`config.mk`:
```
export PLATFORM = asap7
export DESIGN_NAME = ipa_ctx_unpacker
export DESIGN_NICKNAME = d
export VERILOG_FILES = /design/src/rtl/ipa_ctx_pkg.sv /design/src/rtl/ipa_bit_gearbox.sv /design/src/rtl/ipa_ctx_unpacker.sv
export SDC_FILE = /design/constraint.sdc
export NUM_CORES = 1
export LEC_CHECK = 0
export BUFFER_PORTS_ARGS = -buffer_cell BUFx4_ASAP7_75t_R
export CAP_MARGIN = 15
export CORE_MARGIN = 1.5
export CORE_UTILIZATION = 26
export CORNER = WC
export CTS_CLUSTER_DIAMETER = 50
export DETAILED_ROUTE_END_ITERATION = 10
export GPL_TIMING_DRIVEN = 0
export SETUP_SLACK_MARGIN = 50.0
export SLEW_MARGIN = 20
export SYNTH_ARGS = -nofsm -noshare
export SYNTH_HDL_FRONTEND = slang
export SYNTH_SLANG_ARGS = --single-unit
```
`constraint.sdc`:
```
# times in ps, capacitances in fF
create_clock -name Clk -period 890 [get_ports Clk]
set_input_delay 44.5 -clock Clk [delete_from_list [all_inputs] [get_ports Clk]]
set_output_delay 44.5 -clock Clk [all_outputs]
set_load 2 [all_outputs]
```
`src/rtl/ipa_ctx_pkg.sv`:
```
// Shared constants, address-field layout and word-type encoding for the
// CGRA context unpacker.
package ipa_ctx_pkg;

  localparam int INST_W      = 20;
  localparam int LANES       = 4;
  localparam int ROW_W       = LANES * INST_W;
  localparam int WORD_W      = 64;
  localparam int ACC_W       = 144;
  localparam int FILL_W      = 7;

  localparam int ADDR_W      = 23;
  localparam int MASK_LSB    = 0;
  localparam int MASK_W      = 16;
  localparam int TYPE_BIT    = 16;
  localparam int IDX_LSB     = 17;
  localparam int IDX_W       = 6;
  localparam int CONST_IDX_W = 4;
  localparam int ROW_ADDR_W  = 5;

  typedef enum logic {
    WORD_INST  = 1'b0,
    WORD_CONST = 1'b1
  } word_type_e;

  // Lanes that hold a complete instruction when `fill` bits are buffered.
  function automatic logic [LANES-1:0] lanes_from_fill(input logic [FILL_W-1:0] fill,
                                                       input int lane_w);
    lanes_from_fill = '0;
    for (int k = 0; k < LANES; k++) begin
      if (int'(fill) >= (k + 1) * lane_w) lanes_from_fill[k] = 1'b1;
    end
  endfunction

endpackage

```
`src/rtl/ipa_bit_gearbox.sv`:
```
// 64-bit to 80-bit gearbox: appends words LSB-first into a 144-bit
// accumulator, offers full or partial rows, and shifts leftovers down.
module ipa_bit_gearbox
  import ipa_ctx_pkg::*;
#(
  parameter int LANE_W = INST_W
) (
  input  logic              Clk,
  input  logic              Reset,
  input  logic              push_i,
  input  logic [WORD_W-1:0] word_i,
  input  logic              flush_i,
  output logic              emit_o,
  output logic [ROW_W-1:0]  row_o,
  output logic [LANES-1:0]  lanes_o
);

  logic [ACC_W-1:0]  acc_q, acc_d;
  logic [FILL_W-1:0] fill_q, fill_d;
  logic [ACC_W-1:0]  base_acc;
  logic [ACC_W-1:0]  appended;
  logic [7:0]        base_fill;
  logic [7:0]        sum;

  // A flush drains the old contents; a word pushed in the same cycle lands
  // in a fresh accumulator, so at most one row leaves per cycle.
  always_comb begin
    base_acc  = flush_i ? '0 : acc_q;
    base_fill = flush_i ? 8'd0 : {1'b0, fill_q};
    appended  = base_acc | ({{(ACC_W-WORD_W){1'b0}}, word_i} << base_fill);
    sum       = base_fill + 8'(WORD_W);
    acc_d     = acc_q;
    fill_d    = fill_q;
    emit_o    = 1'b0;
    row_o     = '0;
    lanes_o   = '0;
    if (flush_i) begin
      emit_o  = (fill_q >= FILL_W'(LANE_W));
      row_o   = acc_q[ROW_W-1:0];
      lanes_o = lanes_from_fill(fill_q, LANE_W);
      acc_d   = '0;
      fill_d  = '0;
    end
    if (push_i) begin
      if (!flush_i && (sum >= 8'(ROW_W))) begin
        emit_o  = 1'b1;
        row_o   = appended[ROW_W-1:0];
        lanes_o = '1;
        acc_d   = appended >> ROW_W;
        fill_d  = FILL_W'(sum - 8'(ROW_W));
      end else begin
        acc_d   = appended;
        fill_d  = sum[FILL_W-1:0];
      end
    end
  end

  always_ff @(posedge Clk or negedge Reset) begin
    if (!Reset) begin
      acc_q  <= '0;
      fill_q <= '0;
    end else begin
      acc_q  <= acc_d;
      fill_q <= fill_d;
    end
  end

endmodule

```
`src/rtl/ipa_ctx_unpacker.sv`:
```
// Context-load unpacker: routes DMA context words into per-tile instruction
// rows and constant writes, tracking the active tile and row overflow.
module ipa_ctx_unpacker
  import ipa_ctx_pkg::*;
#(
  parameter int NB_TILES  = 16,
  parameter int INST_W    = 20,
  parameter int ROW_DEPTH = 32
) (
  input  logic                   Clk,
  input  logic                   Reset,
  input  logic                   wr_en_i,
  input  logic [ADDR_W-1:0]      addr_i,
  input  logic [WORD_W-1:0]      data_i,
  input  logic                   flush_i,
  output logic [NB_TILES-1:0]    inst_we_o,
  output logic [ROW_ADDR_W-1:0]  inst_addr_o,
  output logic [ROW_W-1:0]       inst_data_o,
  output logic [LANES-1:0]       inst_lane_vld_o,
  output logic [NB_TILES-1:0]    const_we_o,
  output logic [CONST_IDX_W-1:0] const_addr_o,
  output logic [WORD_W-1:0]      const_data_o,
  output logic                   ovf_o,
  output logic                   exec_en_o
);

  localparam int RC_W = $clog2(ROW_DEPTH + 1);

  word_type_e          wtype;
  logic [NB_TILES-1:0] word_mask;
  logic                is_inst, is_const, push, tile_active, flush_evt;
  logic                g_emit, row_full, write_ok;
  logic [ROW_W-1:0]    g_row;
  logic [LANES-1:0]    g_lanes;
  logic                unused_idx_hi;

  logic [NB_TILES-1:0]    mask_q, mask_d;
  logic [RC_W-1:0]        row_q, row_d;
  logic                   ovf_q, ovf_d;
  logic                   exec_q, exec_d;
  logic [NB_TILES-1:0]    inst_we_q, inst_we_d;
  logic [ROW_ADDR_W-1:0]  inst_addr_q, inst_addr_d;
  logic [ROW_W-1:0]       inst_data_q, inst_data_d;
  logic [LANES-1:0]       inst_lane_q, inst_lane_d;
  logic [NB_TILES-1:0]    const_we_q, const_we_d;
  logic [CONST_IDX_W-1:0] const_addr_q, const_addr_d;
  logic [WORD_W-1:0]      const_data_q, const_data_d;

  assign wtype         = word_type_e'(addr_i[TYPE_BIT]);
  assign word_mask     = addr_i[MASK_LSB +: NB_TILES];
  assign unused_idx_hi = ^addr_i[ADDR_W-1:IDX_LSB+CONST_IDX_W];
  assign is_inst       = wr_en_i && (wtype == WORD_INST);
  assign is_const      = wr_en_i && (wtype == WORD_CONST);
  assign push          = is_inst;
  assign tile_active   = (mask_q != '0);

  // A tile ends on an explicit flush, a constant word, or a tile switch.
  assign flush_evt = flush_i
                  || (is_const && tile_active)
                  || (is_inst && tile_active && (word_mask != mask_q));

  ipa_bit_gearbox #(
    .LANE_W (INST_W)
  ) u_gearbox (
    .Clk     (Clk),
    .Reset   (Reset),
    .push_i  (push),
    .word_i  (data_i),
    .flush_i (flush_evt),
    .emit_o  (g_emit),
    .row_o   (g_row),
    .lanes_o (g_lanes)
  );

  assign row_full = (row_q == RC_W'(ROW_DEPTH));
  assign write_ok = g_emit && !row_full;

  always_comb begin
    mask_d       = mask_q;
    row_d        = row_q;
    ovf_d        = ovf_q || (g_emit && row_full);
    exec_d       = flush_i;
    inst_we_d    = '0;
    inst_addr_d  = inst_addr_q;
    inst_data_d  = inst_data_q;
    inst_lane_d  = '0;
    const_we_d   = '0;
    const_addr_d = const_addr_q;
    const_data_d = const_data_q;

    if (flush_evt) begin
      row_d  = '0;
      mask_d = '0;
    end else if (write_ok) begin
      row_d  = row_q + RC_W'(1);
    end
    if (push) mask_d = word_mask;

    // Rows on a flush carry the outgoing tile's mask, captured before update.
    if (write_ok) begin
      inst_we_d   = mask_q;
      inst_addr_d = row_q[ROW_ADDR_W-1:0];
      inst_data_d = g_row;
      inst_lane_d = g_lanes;
    end

    if (is_const) begin
      const_we_d   = word_mask;
      const_addr_d = addr_i[IDX_LSB +: CONST_IDX_W];
      const_data_d = data_i;
    end
  end

  always_ff @(posedge Clk or negedge Reset) begin
    if (!Reset) begin
      mask_q       <= '0;
      row_q        <= '0;
      ovf_q        <= 1'b0;
      exec_q       <= 1'b0;
      inst_we_q    <= '0;
      inst_addr_q  <= '0;
      inst_data_q  <= '0;
      inst_lane_q  <= '0;
      const_we_q   <= '0;
      const_addr_q <= '0;
      const_data_q <= '0;
    end else begin
      mask_q       <= mask_d;
      row_q        <= row_d;
      ovf_q        <= ovf_d;
      exec_q       <= exec_d;
      inst_we_q    <= inst_we_d;
      inst_addr_q  <= inst_addr_d;
      inst_data_q  <= inst_data_d;
      inst_lane_q  <= inst_lane_d;
      const_we_q   <= const_we_d;
      const_addr_q <= const_addr_d;
      const_data_q <= const_data_d;
    end
  end

  assign inst_we_o       = inst_we_q;
  assign inst_addr_o     = inst_addr_q;
  assign inst_data_o     = inst_data_q;
  assign inst_lane_vld_o = inst_lane_q;
  assign const_we_o      = const_we_q;
  assign const_addr_o    = const_addr_q;
  assign const_data_o    = const_data_q;
  assign ovf_o           = ovf_q;
  assign exec_en_o       = exec_q;

endmodule

```
==> reports/metrics.cfg <==
[timing]
postLayoutSetupSlackWorst_ps = 11.3
tightest_slew_ps = 189
setup_viol = 0
fmax_ghz = 1.14
final_hold_viol_count = 0
holdWs_ps = 7.47
slew_viol_final = 0
rsz0062_at_grt = yes
fin_crit_ps = 879
fin_skew_ps = 17.8
period_share_pct = 98.7
tns_ps = 0
relSlewSlack_pct = 41.0

[final_layout]
fillers = 6987
final_area_sq_um = 492
fin_cells = 4398
nets = 4113
fin_util_pct = 32.8
areaGrowthSynthToFinish_pct = 25.2
num_antenna_cells = 0
drive_gt1_share_pct = 43.8

[critical_path]
end_kind = flop
rr_startpoint = mask_q[14]$_DFFE_PN0P_
cp.required_ps = 1020
arrival_ps = 1009
rrSetupSlack_ps = 11
r2r.worst_path.cells = 15
cp_common_cell = BUFx6f
critPathMaxFanout = 5
endpoint = u_gearbox.acc_q[14]$_DFF_PN0_
crit_buf_inv = 4
r2r-end = u_gearbox.acc_q[14]$_DFF_PN0_
cp_slowest_cell = DFFASRHQNx1
worstSetupPathType = reg -> reg
startpoint_type = flop
critPathTopFamily = simple AND/OR/NAND/NOR gates
crit_cells = 15
cp_slowest_stage_delay_ps = 106
crit_chain = XOR2x2 > AND4x1 > AND5x1 > AOI221x1 > BUFx6f > BUFx6f > BUFx6f > OR4x1 > OA211x2 > OR3x1 > OA211x2 > OA21x2 > OR3x1 > BUFx2 > OA21x2
crit_start = mask_q[14]$_DFFE_PN0P_

[place]
dp_worst_setup_slack_ps = -81.9
portBuffers = 278
dpl.cell_count = 4035
gp_congestion = 0.745
hpwl_mm = 14.2
dpl-instance-area_sq_um = 450

[power]
leakage_nw = 5920
power.total_mw = 1.01
peakVddDrop_v = 0.00133
power_density_mw_per_mm2 = 2040

[grt]
grt_util_m3_pct = 21.5
gr-usage-all-layers_pct = 12.0
m4_usage_pct = 7.25
grt_util_m2_pct = 26.4
grt_pass1_wl_mm = 24.5
grt-ovfl-total = 0
top_usage_layer = M2
grt_pass1_vias = 32300
grt_max_degree = 83

[synth]
yosysWarnings = 1
netlist_area_sq_um = 393
synth-async-reset-ratio_pct = 100
ys.flop_type = DFFASRHQNx1
synthXorXnorAreaFrac_pct = 0.693
yosys.cell_types.count = 45
synth_fa_ha_area_share_pct = 0
synthSimpleGateAreaFrac_pct = 19.5
synth_comb_area_leader = compound AO/OA/AOI/OAI gates
synth-seq-cells = 364
syn_area_per_cell_sq_um = 0.130
synth_compound_area_share_pct = 34.9
ys_seq_area_share_pct = 35.1
syn_inst = 3031

[clocking]
cts_buffers = 24
cts_root_buf = BUFx8
cts_htree_levels = 1
clock_sinks = 364
cts_tree = built
cts_buffer_depth = 3
path_clk_slew_ps = 25
clk-insertion-delay-late_ps = 150

[outcome]
status = finished, final reports clean

[job]
max_cap_viol_count = 0

[detailed_routing]
m2Wirelength_mm = 5.76
drtIter0Drc = 1395
routed_wl_mm = 18.6
avgViaCountPerCell = 9.28
vias = 40800
drc_errors = 0
avgRoutedWirePerCell_um = 4.24
ant_nets = 0
first_pass_iters = 4
wl_m3_mm = 7.92
dr_wl_m4_mm = 3.78

[floorplan]
core_area_sq_mm = 0.00150
rows = 143
initial_core_util_pct = 26.2
die_area_sq_mm = 0.00176
io_pins = 282
die_y_um = 41.9
die_w_um = 41.9

[min_path]
hold_path.class = in -> reg
hold_depth = 5

-- sequential cells by signal (all words and copies together) (netlist names), 4 cells and up --
signal	cells
inst_data_o	80
const_data_o	64
u_gearbox.acc_q	144
row_q	6
u_gearbox.fill_q	7
inst_we_o	16
inst_addr_o	5
inst_lane_vld_o	4
const_addr_o	4
mask_q	16
const_we_o	16
-- Yosys cell counts, drive strengths merged (69+ instances only) --
| cell type | n | area share (%) |
|---|---|---|
| OR5 | 86 | 2.6 |
| DFFASRHQN | 364 | 35 |
| AND2 | 139 | 3.1 |
| AO221 | 95 | 3.5 |
| AO21 | 295 | 6.6 |
| OAI21 | 69 | 2.0 |
| INV | 326 | 3.6 |
| OA211 | 201 | 6.0 |
| AND3 | 241 | 5.4 |
| OR3 | 150 | 3.3 |
| BUF | 329 | 6.3 |
| OA21 | 212 | 5.5 |
-- cells in the final DEF (no fill, tap or decap), types with 94 or more instances in the layout --
cell type	n
AND2x2	127
AND3x1	227
AO21x1	280
BUFx2	476
BUFx3	94
BUFx4	277
DFFASRHQNx1	364
INVx1	324
OA211x2	201
OA21x2	212
OR3x1	146
TIEHIx1	364
-- kinds of logic after synthesis --
| group | count (synthesis) |
|---|---|
| DFF | 364 |
| xor gates and xnor gates | 17 |
| other | 1 |
| AOI/OAI and AO/OA | 1164 |
| and+or+nand+nor | 830 |
| buffers and inverters | 655 |
-- worst min path at each step --
stage,from,endpoint,slack [ps]
finish,addr_i[19],const_addr_o[2]$_DFFE_PN0P_,7
global route,addr_i[20],const_addr_o[3]$_DFFE_PN0P_,1
CTS,addr_i[19],const_addr_o[2]$_DFFE_PN0P_,0.02
detailed placement,Reset,const_addr_o[0]$_DFFE_PN0P_,58
global placement,flush_i,exec_en_o$_DFF_PN0_,70
floorplan,Reset,const_addr_o[0]$_DFFE_PN0P_,16
-- area by class of cell --
type	instances	area [sq um]	area share (%)
clock buffers	30	8.35	1.70
well taps	358	10.4	2.12
clock inverters	14	1.81	0.367
multi-input cells	2012	219	44.5
inverters	326	14.3	2.91
tie cells	364	15.9	3.23
repair buffers	601	55.3	11.2
flip-flops and latches	364	138	28.0
plain buffers	329	29.3	5.96
-- where the power goes --
| group | leakage (nW) | total (mW) | internal (mW) | switching (mW) |
|---|---|---|---|---|
| clock network | 205 | 0.318 | 0.164 | 0.154 |
| registers | 741 | 0.322 | 0.304 | 0.0172 |
| logic | 4970 | 0.366 | 0.162 | 0.198 |
-- layer usage --
metal,share of wire (%),vias to the layer above
M1,-,12800
M5,5.8,80
M6,0.34,14
M3,42,5185
M7,0.16,-
M2,31,21900
M4,20,874
-- repair_timing --
action / CTS / global route
hold endpoints to repair: 206 / 3
cloned: 4 / 3
setup endpoints to repair: 253 / 200
hold buffers: 208 / 1
setup buffers: 64 / 39
pin swaps: 62 / 80
-- worst reg2reg max path, stage delays in order (launching register included) --
cell and delay [ps]:
DFFASRHQNx1 106, XOR2x2 60, AND4x1 55, AND5x1 67, AOI221x1 31, BUFx6f 44, BUFx6f 37, BUFx6f 28
OR4x1 65, OA211x2 69, OR3x1 53, OA211x2 63, OA21x2 40, OR3x1 62, BUFx2 43, OA21x2 39
Power figures use the tool's default switching activity.
